--- config.mk ---
export PLATFORM = ihp-sg13g2
export DESIGN_NAME = fifo_wr_arbiter
export DESIGN_NICKNAME = d
export VERILOG_FILES = /design/src/rtl/fifo_arb_pkg.sv /design/src/rtl/fifo_wr_arbiter_rr_picker.sv /design/src/rtl/fifo_wr_arbiter.sv
export SDC_FILE = /design/constraint.sdc
export NUM_CORES = 1
export LEC_CHECK = 0
export BUFFER_PORTS_ARGS = -buffer_cell sg13g2_buf_2
export CORE_MARGIN = 24
export CORE_UTILIZATION = 37
export DETAILED_ROUTE_END_ITERATION = 8
export PLACE_DENSITY_LB_ADDON = 0.25
export SLEW_MARGIN = 40
export SYNTH_ARGS = -nofsm -noshare
export SYNTH_HDL_FRONTEND = slang
export SYNTH_HIERARCHICAL = 1
export SYNTH_SLANG_ARGS = --single-unit
--- constraint.sdc ---
create_clock -name clk -period 1 [get_ports clk]
set_clock_uncertainty 0.1 [all_clocks]
set_input_delay 0.2 -clock clk [delete_from_list [all_inputs] [get_ports clk]]
set_output_delay 0.2 -clock clk [all_outputs]
set_load 0.03 [all_outputs]
--- src/rtl/fifo_arb_pkg.sv ---
// Shared types and width helper for the FIFO write-port arbiter.
package fifo_arb_pkg;

  typedef enum logic {
    ARB_IDLE  = 1'b0,
    ARB_BURST = 1'b1
  } arb_state_e;

  // Index width for n items, never narrower than one bit.
  function automatic int gnt_width(input int n);
    return (n > 1) ? $clog2(n) : 1;
  endfunction

endpackage

--- src/rtl/fifo_wr_arbiter_rr_picker.sv ---
// Combinational round-robin pick: the first requester after last_gnt wins, wrapping.
module rr_picker
  import fifo_arb_pkg::*;
#(
  parameter int NUM_REQ = 4,
  parameter int GNT_W   = gnt_width(NUM_REQ)
) (
  input  logic [NUM_REQ-1:0] req,
  input  logic [GNT_W-1:0]   last_gnt,
  output logic [GNT_W-1:0]   winner,
  output logic               any_req
);

  int               idx;
  logic [GNT_W-1:0] sel;

  always_comb begin
    winner  = '0;
    any_req = 1'b0;
    idx     = 0;
    sel     = '0;
    // Offset 1 first so the previous owner gets lowest priority.
    for (int k = 1; k <= NUM_REQ; k++) begin
      idx = (int'(last_gnt) + k) % NUM_REQ;
      sel = GNT_W'(idx);
      if (!any_req && req[sel]) begin
        any_req = 1'b1;
        winner  = sel;
      end
    end
  end

endmodule

--- src/rtl/fifo_wr_arbiter.sv ---
// Round-robin arbiter sharing one FIFO write port between NUM_REQ producers,
// with bounded bursts and sticky checks on the FIFO write responses.
module fifo_wr_arbiter
  import fifo_arb_pkg::*;
#(
  parameter int FIFO_WIDTH = 16,
  parameter int NUM_REQ    = 4,
  parameter int MAX_BURST  = 4
) (
  input  logic                            clk,
  input  logic                            rst_n,
  input  logic [NUM_REQ-1:0]              req_valid,
  input  logic [NUM_REQ*FIFO_WIDTH-1:0]   req_data,
  output logic [NUM_REQ-1:0]              req_ready,
  output logic                            wr_en,
  output logic [FIFO_WIDTH-1:0]           data_in,
  input  logic                            full,
  input  logic                            wr_ack,
  input  logic                            overflow,
  output logic [gnt_width(NUM_REQ)-1:0]   gnt_id,
  output logic                            busy,
  output logic                            err_overflow,
  output logic                            err_ack_miss
);

  localparam int GNT_W  = gnt_width(NUM_REQ);
  localparam int BEAT_W = gnt_width(MAX_BURST);

  arb_state_e       state;
  logic [GNT_W-1:0] last_gnt;
  logic [BEAT_W-1:0] beat_cnt;
  logic             ack_pend;
  logic [GNT_W-1:0] pick_winner;
  logic             pick_any;

  rr_picker #(
    .NUM_REQ (NUM_REQ),
    .GNT_W   (GNT_W)
  ) u_picker (
    .req      (req_valid),
    .last_gnt (last_gnt),
    .winner   (pick_winner),
    .any_req  (pick_any)
  );

  // Write side is combinational so a full assertion stalls in the same cycle.
  always_comb begin
    wr_en     = 1'b0;
    req_ready = '0;
    data_in   = '0;
    if (state == ARB_BURST) begin
      req_ready[gnt_id] = ~full;
      wr_en             = req_valid[gnt_id] & ~full;
      data_in           = req_data[int'(gnt_id)*FIFO_WIDTH +: FIFO_WIDTH];
    end
  end

  assign busy = (state == ARB_BURST);

  always_ff @(posedge clk or negedge rst_n) begin
    if (!rst_n) begin
      state        <= ARB_IDLE;
      last_gnt     <= GNT_W'(NUM_REQ - 1);
      gnt_id       <= '0;
      beat_cnt     <= '0;
      ack_pend     <= 1'b0;
      err_ack_miss <= 1'b0;
      err_overflow <= 1'b0;
    end else begin
      ack_pend <= wr_en;
      if (ack_pend && !wr_ack) err_ack_miss <= 1'b1;
      if (overflow)            err_overflow <= 1'b1;

      case (state)
        ARB_IDLE: begin
          if (pick_any) begin
            gnt_id   <= pick_winner;
            last_gnt <= pick_winner;
            beat_cnt <= '0;
            state    <= ARB_BURST;
          end
        end
        ARB_BURST: begin
          if (wr_en) begin
            beat_cnt <= beat_cnt + 1'b1;
            if (beat_cnt == BEAT_W'(MAX_BURST - 1)) state <= ARB_IDLE;
          end else if (!req_valid[gnt_id]) begin
            state <= ARB_IDLE;
          end
        end
        default: state <= ARB_IDLE;
      endcase
    end
  end

endmodule

==> Implementation_results.wiki, run 1 <==
{| class="wikitable"
! Metric !! Value
|-
| GR Metal3 Demand/Resource || 0.08085
|-
| Share of layout cells above drive strength 1 || 0.6207
|-
| Reg2reg end || beat_cnt[1]
|-
| Die area || 14,230 sq um
|-
| Area after detailed placement || 2992 sq um
|-
| Nets || 306
|-
| Total number of vias || 1,294
|-
| H-tree lvl count || 1
|-
| Remaining Overflow, GRT || 0
|-
| Period utilisation layout || 1.267
|-
| Final-report max-slew violation count || 0
|-
| Tmin final || 1267 ps
|-
| Maximum number of pins on one net before global-route repair || 9
|-
| TritonCTS Buffers || 3
|-
| Launch point of the worst path || gnt_id[0]
|-
| Dpl hpwl || 6457 microns
|-
| Total iterations of the first detailed-routing run || 4
|-
| Diode insertion count for antenna repair || 0
|-
| Worst-case clock buffer depth || 2
|-
| Clock-pin slew of the registers on the worst-case setup and hold paths || 40 ps
|-
| Count of routing violations after the opening detailed-route iteration || 86
|-
| Rows || 18
|-
| Crit path setup slack, layout || -267.4 ps
|-
| Slew at the pin with the worst max-slew slack || 212.4 ps
|-
| Worst reg-to-reg setup slack || -210 ps
|-
| Clock tree from TritonCTS || done
|-
| Cell area after layout || 3475 sq um
|-
| Final antenna-violating net count || 0
|-
| Worst max-slew margin expressed relative to the limit || 0.9153
|-
| Failing checks || negative setup slack
|-
| Number of fill cells || 222
|-
| Outcome || finished with violations
|-
| Count of inserted tapcells || 0
|-
| Portion of synthesized cell area occupied by the leading cell type || 0.3243
|-
| Worst Hold Path Cells || 2
|-
| Clock root buffer || buf_4
|-
| Synthesized cell area || 1880 sq um
|-
| Average footprint of a synthesized cell || 18.25 sq um
|-
| Launch point of the worst reg-to-reg path || gnt_id[0]
|-
| Data required time at the worst endpoint || 700 ps
|-
| Synth unique cells || 26
|-
| Post-synth top area cell || mux4_1
|-
| Average wire length per cell after detail routing || 32.05 microns
|-
| Number of global-route vias before repair || 1,263
|-
| Final wirelength || 7436 microns
|-
| Worst VDD drop || 15.92 mV
|-
| Pwr dens || 1338 nW/um^2
|-
| Final hold viol count || 0
|-
| Initial standard-cell utilization of the core || 0.3889
|-
| CP Capture Type || output pin
|-
| I/O Buffers || 98
|-
| Total routing usage reported by global routing || 0.06831
|-
| Area growth from synthesis to layout || 84.85%
|-
| Flops & latches, synth || 10
|-
| Number of antenna violations at the first check in global routing || 0
|-
| Setup TNS || -5045 ps
|-
| Path class of the lowest-slack min-delay path || in2reg
|-
| Global Route Metal4 Usage || 0
|-
| Ranking of synthesized cells by area || mux4_1 32%, dfrbpq_1 26%, and2_1 8.2%, mux2_1 6.8%, inv_1 2.0%
|-
| Wire length of the first global-routing pass || 10,270 microns
|-
| Yosys Warn Count || 4
|-
| End of the critical path || data_in[14]
|-
| Setup repair after global routing missed its margin || true
|-
| Pins over their fanout limit || 0
|-
| Element type at the critical path start || register
|-
| Post-Syn Nets || 176
|-
| Width of the die || 119.3 microns
|-
| DRC violation count after routing || 0
|-
| Max-cap viol count || 0
|-
| # setup viols final || 23
|-
| Clock insertion delay at the later pin of the skew report || 170 ps
|-
| Sequential area share after synthesis || 0.2606
|-
| Die height || 119.3 microns
|-
| Static Leakage || 124.4 nW
|-
| Crit path max fanout || 8
|-
| Layer with the highest usage || Metal2
|-
| Crit path arrival time || 970 ps
|-
| Maximum clock frequency || 789.0 MHz
|-
| Detailed-route vias per instance || 5.578
|-
| Placer Congestion || 0.6261
|-
| Post-synthesis instance total || 103
|-
| Core outline area || 4834 sq um
|-
| GRT Metal2 Usage || 0.2084
|-
| Critical path class || reg2out
|-
| Sinks on the clock net || 10
|-
| Worst R2R Path Depth || 8
|-
| Fin Hold WS || 98.95 ps
|-
| Num ports || 99
|}
[sequential cells by signal (all words and copies together), names as in the netlist]
signal	count
ack_pend	1
busy	1
beat_cnt	2
last_gnt	2
err_ack_miss	1
gnt_id	2
err_overflow	1
[kinds of logic (layout without fill, tap and decap cells)]
family	Yosys count	in the layout	share of synthesized area
AOI/OAI and AO/OA	11	11	0.06079
buffers and inverters	14	143	0.06081
DFF	10	10	0.2606
muxes	23	23	0.3919
and+or+nand+nor	45	45	0.2259
[per-stage QoR]
stage	worst slack, ps	util	total power [mW]	std cells
after floorplan	-117.4	-	2.811	103
after global placement	-90.02	0.6190	3.564	219
after detailed placement	-127.8	0.6190	3.647	219
after CTS	-272.8	0.7057	4.524	231
after global routing	-312.5	0.7188	4.863	232
final	-267.4	0.7188	4.648	232
[synth_stat cells]
library cell and n:
buf_1 4, dfrbpq_1 10, nand3b_1 3, a22oi_1 1, nand3_1 3, a21o_1 2
nand2_1 3, nor2_1 5, nor2b_1 4, or2_1 1, nand2_2 1, a221oi_1 1
a21oi_1 4, buf_2 1, or4_1 1, mux2_1 7, mux4_1 16, nand4_1 3
and2_1 17, inv_1 7, nand2b_1 2, nor2b_2 1, o21ai_1 3, buf_8 1
and3_1 1, buf_4 1
[power by group]
group / switching (mW) / internal, mW / total [mW]
Clock: 0.0861 / 0.121 / 0.207
Combinational: 1.39 / 2.18 / 3.57
Sequential: 0.111 / 0.759 / 0.870
[metal layers]
metal   wire length, microns  vias up
Metal3                  2464       45
Metal4                   280        0
Metal5                     0        -
Metal1                     -      664
Metal2                  4691      585
[cell usage in the layout (no fill, tap or decap), types with 4 or more instances in the layout]
| master | count |
|---|---|
| mux2_1 | 7 |
| buf_8 | 26 |
| mux4_1 | 16 |
| buf_1 | 19 |
| dfrbpq_2 | 5 |
| buf_2 | 84 |
| nor2_1 | 4 |
| buf_4 | 7 |
| and2_2 | 14 |
| a21oi_1 | 4 |
| dfrbpq_1 | 5 |
| inv_1 | 5 |
[worst min-delay path by stage]
stage | startpoint | to
finish | overflow | err_overflow
global route | overflow | err_overflow
CTS | overflow | err_overflow
detailed placement | err_ack_miss | err_ack_miss
global placement | err_ack_miss | err_ack_miss
floorplan | last_gnt[0] | last_gnt[0]
[critical path, cell delays in order, from the launching register on]
cell and delay [ps]:
dfrbpq_2 250, buf_8 120, mux4_1 230, and2_2 110
buf_8 80
[layout make-up]
class	count	area (sq um)	area share
repair buffers	132	1564	0.4501
flip-flops and latches	10	499.0	0.1436
multi-input cells	79	1315	0.3786
inverters	7	45.36	0.01305
clock buffers	4	50.80	0.01462
[repair_timing]
item	4_1_cts	5_1_grt
pin swaps	4	4
setup buffers	10	1
endpoints found under the setup margin	24	31
resized for setup	45	13
hold buffers	0	0
Note: power is estimated with default switching activity, not from simulation.
==> run 2, diff against run 1 <==
--- a/config.mk
+++ b/config.mk
@@ -8,6 +8,7 @@
 export BUFFER_PORTS_ARGS = -buffer_cell sg13g2_buf_2
 export CORE_MARGIN = 24
 export CORE_UTILIZATION = 37
+export CTS_BUF_LIST = sg13g2_buf_8 sg13g2_buf_16
 export DETAILED_ROUTE_END_ITERATION = 8
 export PLACE_DENSITY_LB_ADDON = 0.25
 export SLEW_MARGIN = 40
==> Implementation_results.wiki, run 2 (same netlist as run 1, synthesis figures left out) <==
{| class="wikitable"
! Metric !! Value
|-
| Count of routing violations after the opening detailed-route iteration || 76
|-
| Commonest non-fill, non-tap cells in the layout || 85 x buf_2, 28 x buf_8, 18 x buf_1
|-
| Max-cap viol count || 0
|-
| Tmin final || 1221 ps
|-
| Period utilisation layout || 1.221
|-
| Number of global-route vias before repair || 1,272
|-
| Maximum clock frequency || 818.7 MHz
|-
| Detailed-route vias per instance || 5.597
|-
| Element type at the critical path start || register
|-
| Post-layout utilization of the core || 0.7181
|-
| Area after detailed placement || 2992 sq um
|-
| Combinational power share || 0.747
|-
| Wire length of the first global-routing pass || 10,280 microns
|-
| Failing checks || negative setup slack
|-
| Rows || 18
|-
| Routed wire length on Metal4 || 171 microns
|-
| Average wire length per cell after detail routing || 32.15 microns
|-
| Clock root buffer || buf_8
|-
| DRC violation count after routing || 0
|-
| Metal3 Routed Length || 2459 microns
|-
| Pwr dens || 1358 nW/um^2
|-
| Most frequent standard cell in the layout excluding fill and tap cells || buf_2
|-
| Count of inserted tapcells || 0
|-
| Critical path class || reg2out
|-
| Final-report max-slew violation count || 0
|-
| Crit path setup slack, layout || -221.5 ps
|-
| Worst VDD drop || 9.116 mV
|-
| Clock-pin slew of the registers on the worst-case setup and hold paths || 30 ps
|-
| Placer Congestion || 0.6261
|-
| Dpl hpwl || 6457 microns
|-
| Clock insertion delay at the later pin of the skew report || 120 ps
|-
| Final antenna-violating net count || 0
|-
| TritonCTS Buffers || 3
|-
| Total number of vias || 1,293
|-
| Relative contribution of sequential cells to total power || 0.184
|-
| Final wirelength || 7427 microns
|-
| Nets || 305
|-
| CP Capture Type || output pin
|-
| Diode insertion count for antenna repair || 0
|-
| Worst max-slew margin expressed relative to the limit || 0.9137
|-
| I/O Buffers || 98
|-
| Pins over their fanout limit || 0
|-
| Number of buffers inserted by hold repair at cts || 0
|-
| # setup viols final || 23
|-
| Worst-case clock buffer depth || 2
|-
| Tot Pwr || 4.715 mW
|-
| Remaining Overflow, GRT || 0
|-
| Sinks on the clock net || 10
|-
| Crit path max fanout || 8
|-
| Maximum number of pins on one net before global-route repair || 9
|-
| Data required time at the worst endpoint || 700 ps
|-
| Width of the die || 119.3 microns
|-
| Slew at the pin with the worst max-slew slack || 216.3 ps
|-
| Cell area after layout || 3471 sq um
|-
| Initial standard-cell utilization of the core || 0.3889
|-
| Highest metal layer with signal wires || Metal4
|-
| Switching power || 1.594 mW
|-
| Die area || 14,230 sq um
|-
| Setup repair after global routing missed its margin || true
|-
| H-tree lvl count || 1
|-
| Final hold viol count || 0
|-
| Area growth from synthesis to layout || 84.65%
|-
| Clock network fraction of total power || 0.069
|-
| Static Leakage || 124.6 nW
|-
| Total iterations of the first detailed-routing run || 4
|-
| Core outline area || 4834 sq um
|-
| Total routed wire length on the Metal2 layer || 4796 microns
|-
| Outcome || finished with violations
|-
| Fin Hold WS || 143.1 ps
|-
| Share of layout cells above drive strength 1 || 0.6190
|-
| Total routing usage reported by global routing || 0.06802
|-
| Crit path arrival time || 920 ps
|-
| Die height || 119.3 microns
|-
| Design internal power || 3.121 mW
|-
| Num ports || 99
|-
| Dpl ws || -127.8 ps
|-
| Number of antenna violations at the first check in global routing || 0
|-
| Biggest regs || beat_cnt: 2 flops, gnt_id: 2 flops, last_gnt: 2 flops
|-
| Clock tree from TritonCTS || done
|-
| Net switching share of the total power || 0.3380
|-
| Path class of the lowest-slack min-delay path || in2reg
|}
## run 2: critical path, stage by stage, from the launching register on
cell      delay, ps
dfrbpq_2        250
buf_8           120
mux4_1          240
and2_2          110
buf_8            80
## run 2: area by class of cell
cell class	instances	area [sq um]
fillers	224	1363
clock buffers	3	70.76
flip-flops and latches	10	499.0
clock inverters	1	5.443
repair buffers	131	1535
inverters	7	45.36
multi-input cells	79	1315
## run 2: final timing paths
check                             start           end  slack, ps  cells after the start
setup / recovery              gnt_id[0]    data_in[3]       -220                      4
hold / removal                 overflow  err_overflow        140                      2
setup reg to reg              gnt_id[0]   beat_cnt[1]       -150                      7
hold reg to reg            err_ack_miss  err_ack_miss        180                      1
max in group asynchronous         rst_n     gnt_id[0]        420                      2
min in group asynchronous         rst_n  err_overflow        220                      1
## run 2: power by group through the flow
stage	registers [mW]	clock network, mW	logic [mW]
6_report	0.867	0.326	3.52
5_1_grt	0.884	0.353	3.70
4_1_cts	0.851	0.334	3.45
3_5_place_dp	0.864	0	2.78
3_3_place_gp	0.852	0	2.71
2_1_floorplan	0.881	0	1.93
## run 2: repair_timing
action | CTS | global route
resized for setup | 44 | 11
setup buffers | 8 | 1
setup endpoints to repair | 23 | 30
pin swaps | 4 | 4
hold endpoints to repair | 0 | 0
## run 2: through the flow
stage	TNS [ps]	instances
after CTS	-4005	230
after floorplan	-1398	103
after global placement	-1351	219
final	-3871	231
after global routing	-5055	231
after detailed placement	-2057	219
## run 2: metal layers
layer   global-route usage  vias up
Metal1                   -      664
Metal2              0.2074      597
Metal3             0.08060       32
Metal4                   0        0
Metal5                   0        -
==> run 3, diff against run 2 <==
--- a/config.mk
+++ b/config.mk
@@ -5,7 +5,7 @@
 export SDC_FILE = /design/constraint.sdc
 export NUM_CORES = 1
 export LEC_CHECK = 0
-export BUFFER_PORTS_ARGS = -buffer_cell sg13g2_buf_2
+export BUFFER_PORTS_ARGS = -buffer_cell sg13g2_buf_4
 export CORE_MARGIN = 24
 export CORE_UTILIZATION = 37
 export CTS_BUF_LIST = sg13g2_buf_8 sg13g2_buf_16
==> Implementation_results.wiki, run 3 (same netlist as run 1, synthesis figures left out) <==
{| class="wikitable"
! Metric !! Value
|-
| Cell family with the largest share of critical-path delay || flip-flops
|-
| Worst R2R Path Depth || 5
|-
| Element type at the critical path start || register
|-
| Dpl ws || -82.78 ps
|-
| Die area || 14,230 sq um
|-
| H-tree lvl count || 1
|-
| Area after detailed placement || 3558 sq um
|-
| Hold EP || err_overflow
|-
| Period utilisation layout || 1.214
|-
| Pwr dens || 1252 nW/um^2
|-
| Total iterations of the first detailed-routing run || 4
|-
| Num ports || 99
|-
| Tmin final || 1214 ps
|-
| Cell area after layout || 3881 sq um
|-
| Area growth from synthesis to layout || 106.5%
|-
| Start point of the worst hold path || overflow
|-
| Failing checks || negative setup slack
|-
| Reg2reg end || beat_cnt[0]
|-
| Nets || 302
|-
| Total number of vias || 1,326
|-
| Slew at the pin with the worst max-slew slack || 210.1 ps
|-
| Worst reg-to-reg setup slack || -90 ps
|-
| Count of routing violations after the opening detailed-route iteration || 95
|-
| Critical-path cell list || buf_8, mux4_1, and2_2, buf_8
|-
| Launch point of the worst reg-to-reg path || gnt_id[0]
|-
| Count of inserted tapcells || 0
|-
| Final-report max-slew violation count || 0
|-
| Pins over their fanout limit || 0
|-
| Detailed-route vias per instance || 5.816
|-
| Diode insertion count for antenna repair || 0
|-
| Maximum number of pins on one net before global-route repair || 9
|-
| Clock tree from TritonCTS || done
|-
| DRC violation count after routing || 0
|-
| TritonCTS Buffers || 3
|-
| Crit path max fanout || 7
|-
| Final antenna-violating net count || 0
|-
| Number of buffers inserted by hold repair at cts || 0
|-
| Rows || 18
|-
| Placer Congestion || 0.6219
|-
| Commonest non-fill, non-tap cells in the layout || 80 x buf_4, 29 x buf_8, 16 x mux4_1
|-
| # setup viols final || 23
|-
| Sinks on the clock net || 10
|-
| Dpl hpwl || 6739 microns
|-
| Total area of multi-input combinational cells || 1317 sq um
|-
| CP most frequent cell || buf_8
|-
| Critical path class || reg2out
|-
| Post-route non-filler standard cell count || 228
|-
| Share of layout cells above drive strength 1 || 0.6316
|-
| Storage cell area || 497.1 sq um
|-
| Final hold viol count || 0
|-
| Core outline area || 4834 sq um
|-
| Initial standard-cell utilization of the core || 0.3889
|-
| Worst max-slew margin expressed relative to the limit || 0.9162
|-
| Path class of the lowest-slack min-delay path || in2reg
|-
| Final wirelength || 8212 microns
|-
| I/O Buffers || 98
|-
| Clock-pin slew of the registers on the worst-case setup and hold paths || 30 ps
|-
| Number of global-route vias before repair || 1,346
|-
| Clock root buffer || buf_8
|-
| Total instance count after detailed placement || 218
|-
| Clock insertion delay at the later pin of the skew report || 130 ps
|-
| Remaining Overflow, GRT || 0
|-
| Outcome || finished with violations
|-
| Worst-case clock buffer depth || 2
|-
| Number of fill cells || 182
|-
| Worst Hold Path Cells || 2
|-
| Total routing usage reported by global routing || 0.07715
|-
| Maximum clock frequency || 823.9 MHz
|-
| Critical path buffers and inverters || 2
|-
| Post-layout utilization of the core || 0.8029
|-
| Width of the die || 119.3 microns
|-
| Crit path setup slack, layout || -213.7 ps
|-
| Largest incremental delay on the critical path || 240 ps
|-
| Worst VDD drop || 12.00 mV
|-
| Crit path arrival time || 910 ps
|-
| Biggest regs || beat_cnt: 2 flops, gnt_id: 2 flops, last_gnt: 2 flops
|-
| Number of antenna violations at the first check in global routing || 0
|-
| Average wire length per cell after detail routing || 36.02 microns
|-
| Slowest stage cell on the critical path || dfrbpq_2
|-
| Wire length of the first global-routing pass || 11,430 microns
|-
| Most frequent standard cell in the layout excluding fill and tap cells || buf_4
|-
| CP Capture Type || output pin
|-
| Setup repair after global routing missed its margin || true
|-
| Data required time at the worst endpoint || 700 ps
|-
| Die height || 119.3 microns
|-
| Max-cap viol count || 0
|-
| Static Leakage || 113.4 nW
|}
run 3: layer usage:
| metal | global-route usage | wire [microns] | vias to the layer above | part of all wire |
|---|---|---|---|---|
| Metal1 | - | - | 659 | - |
| Metal2 | 0.2341 | 5255 | 637 | 0.64 |
| Metal3 | 0.09230 | 2766 | 30 | 0.34 |
| Metal4 | 0 | 191 | 0 | 0.023 |
| Metal5 | 0 | 0 | - | 0 |
run 3: report_power, final:
part	switching [mW]	internal, mW
combinational	1.41	2.24
clock	0.109	0.224
sequential	0.119	0.757
total	1.64	3.22
run 3: area by class of cell:
cell class | instances | area share
flip-flops and latches | 10 | 0.1281
clock inverters | 1 | 0.001403
repair buffers | 128 | 0.5021
clock buffers | 3 | 0.01823
multi-input cells | 79 | 0.3394
inverters | 7 | 0.01075
run 3: per-stage QoR:
step | hold slack (ps) | total power, mW | TNS, ps
final | 155.2 | 4.857 | -3875
after global placement | 174.1 | 3.937 | -836.9
after floorplan | 181.4 | 2.811 | -1398
after detailed placement | 181.5 | 4.027 | -1270
after CTS | 155.4 | 4.798 | -3698
after global routing | 154.2 | 5.075 | -4940
run 3: worst max-delay path by stage:
stage                         start          end  slack (ps)  cells past startpoint
after floorplan           gnt_id[0]  beat_cnt[0]        -120                      5
after global placement    gnt_id[0]   data_in[5]         -60                      4
after detailed placement  gnt_id[0]  data_in[10]         -80                      4
after CTS                 gnt_id[0]   data_in[5]        -210                      4
after global routing      gnt_id[0]  data_in[10]        -260                      4
final                     gnt_id[0]  data_in[10]        -210                      4
run 3: what timing repair did:
item                       CTS  global route
setup endpoints to repair   23            27
setup buffers                5             3
pin swaps                   12             5
resized for setup           26             7
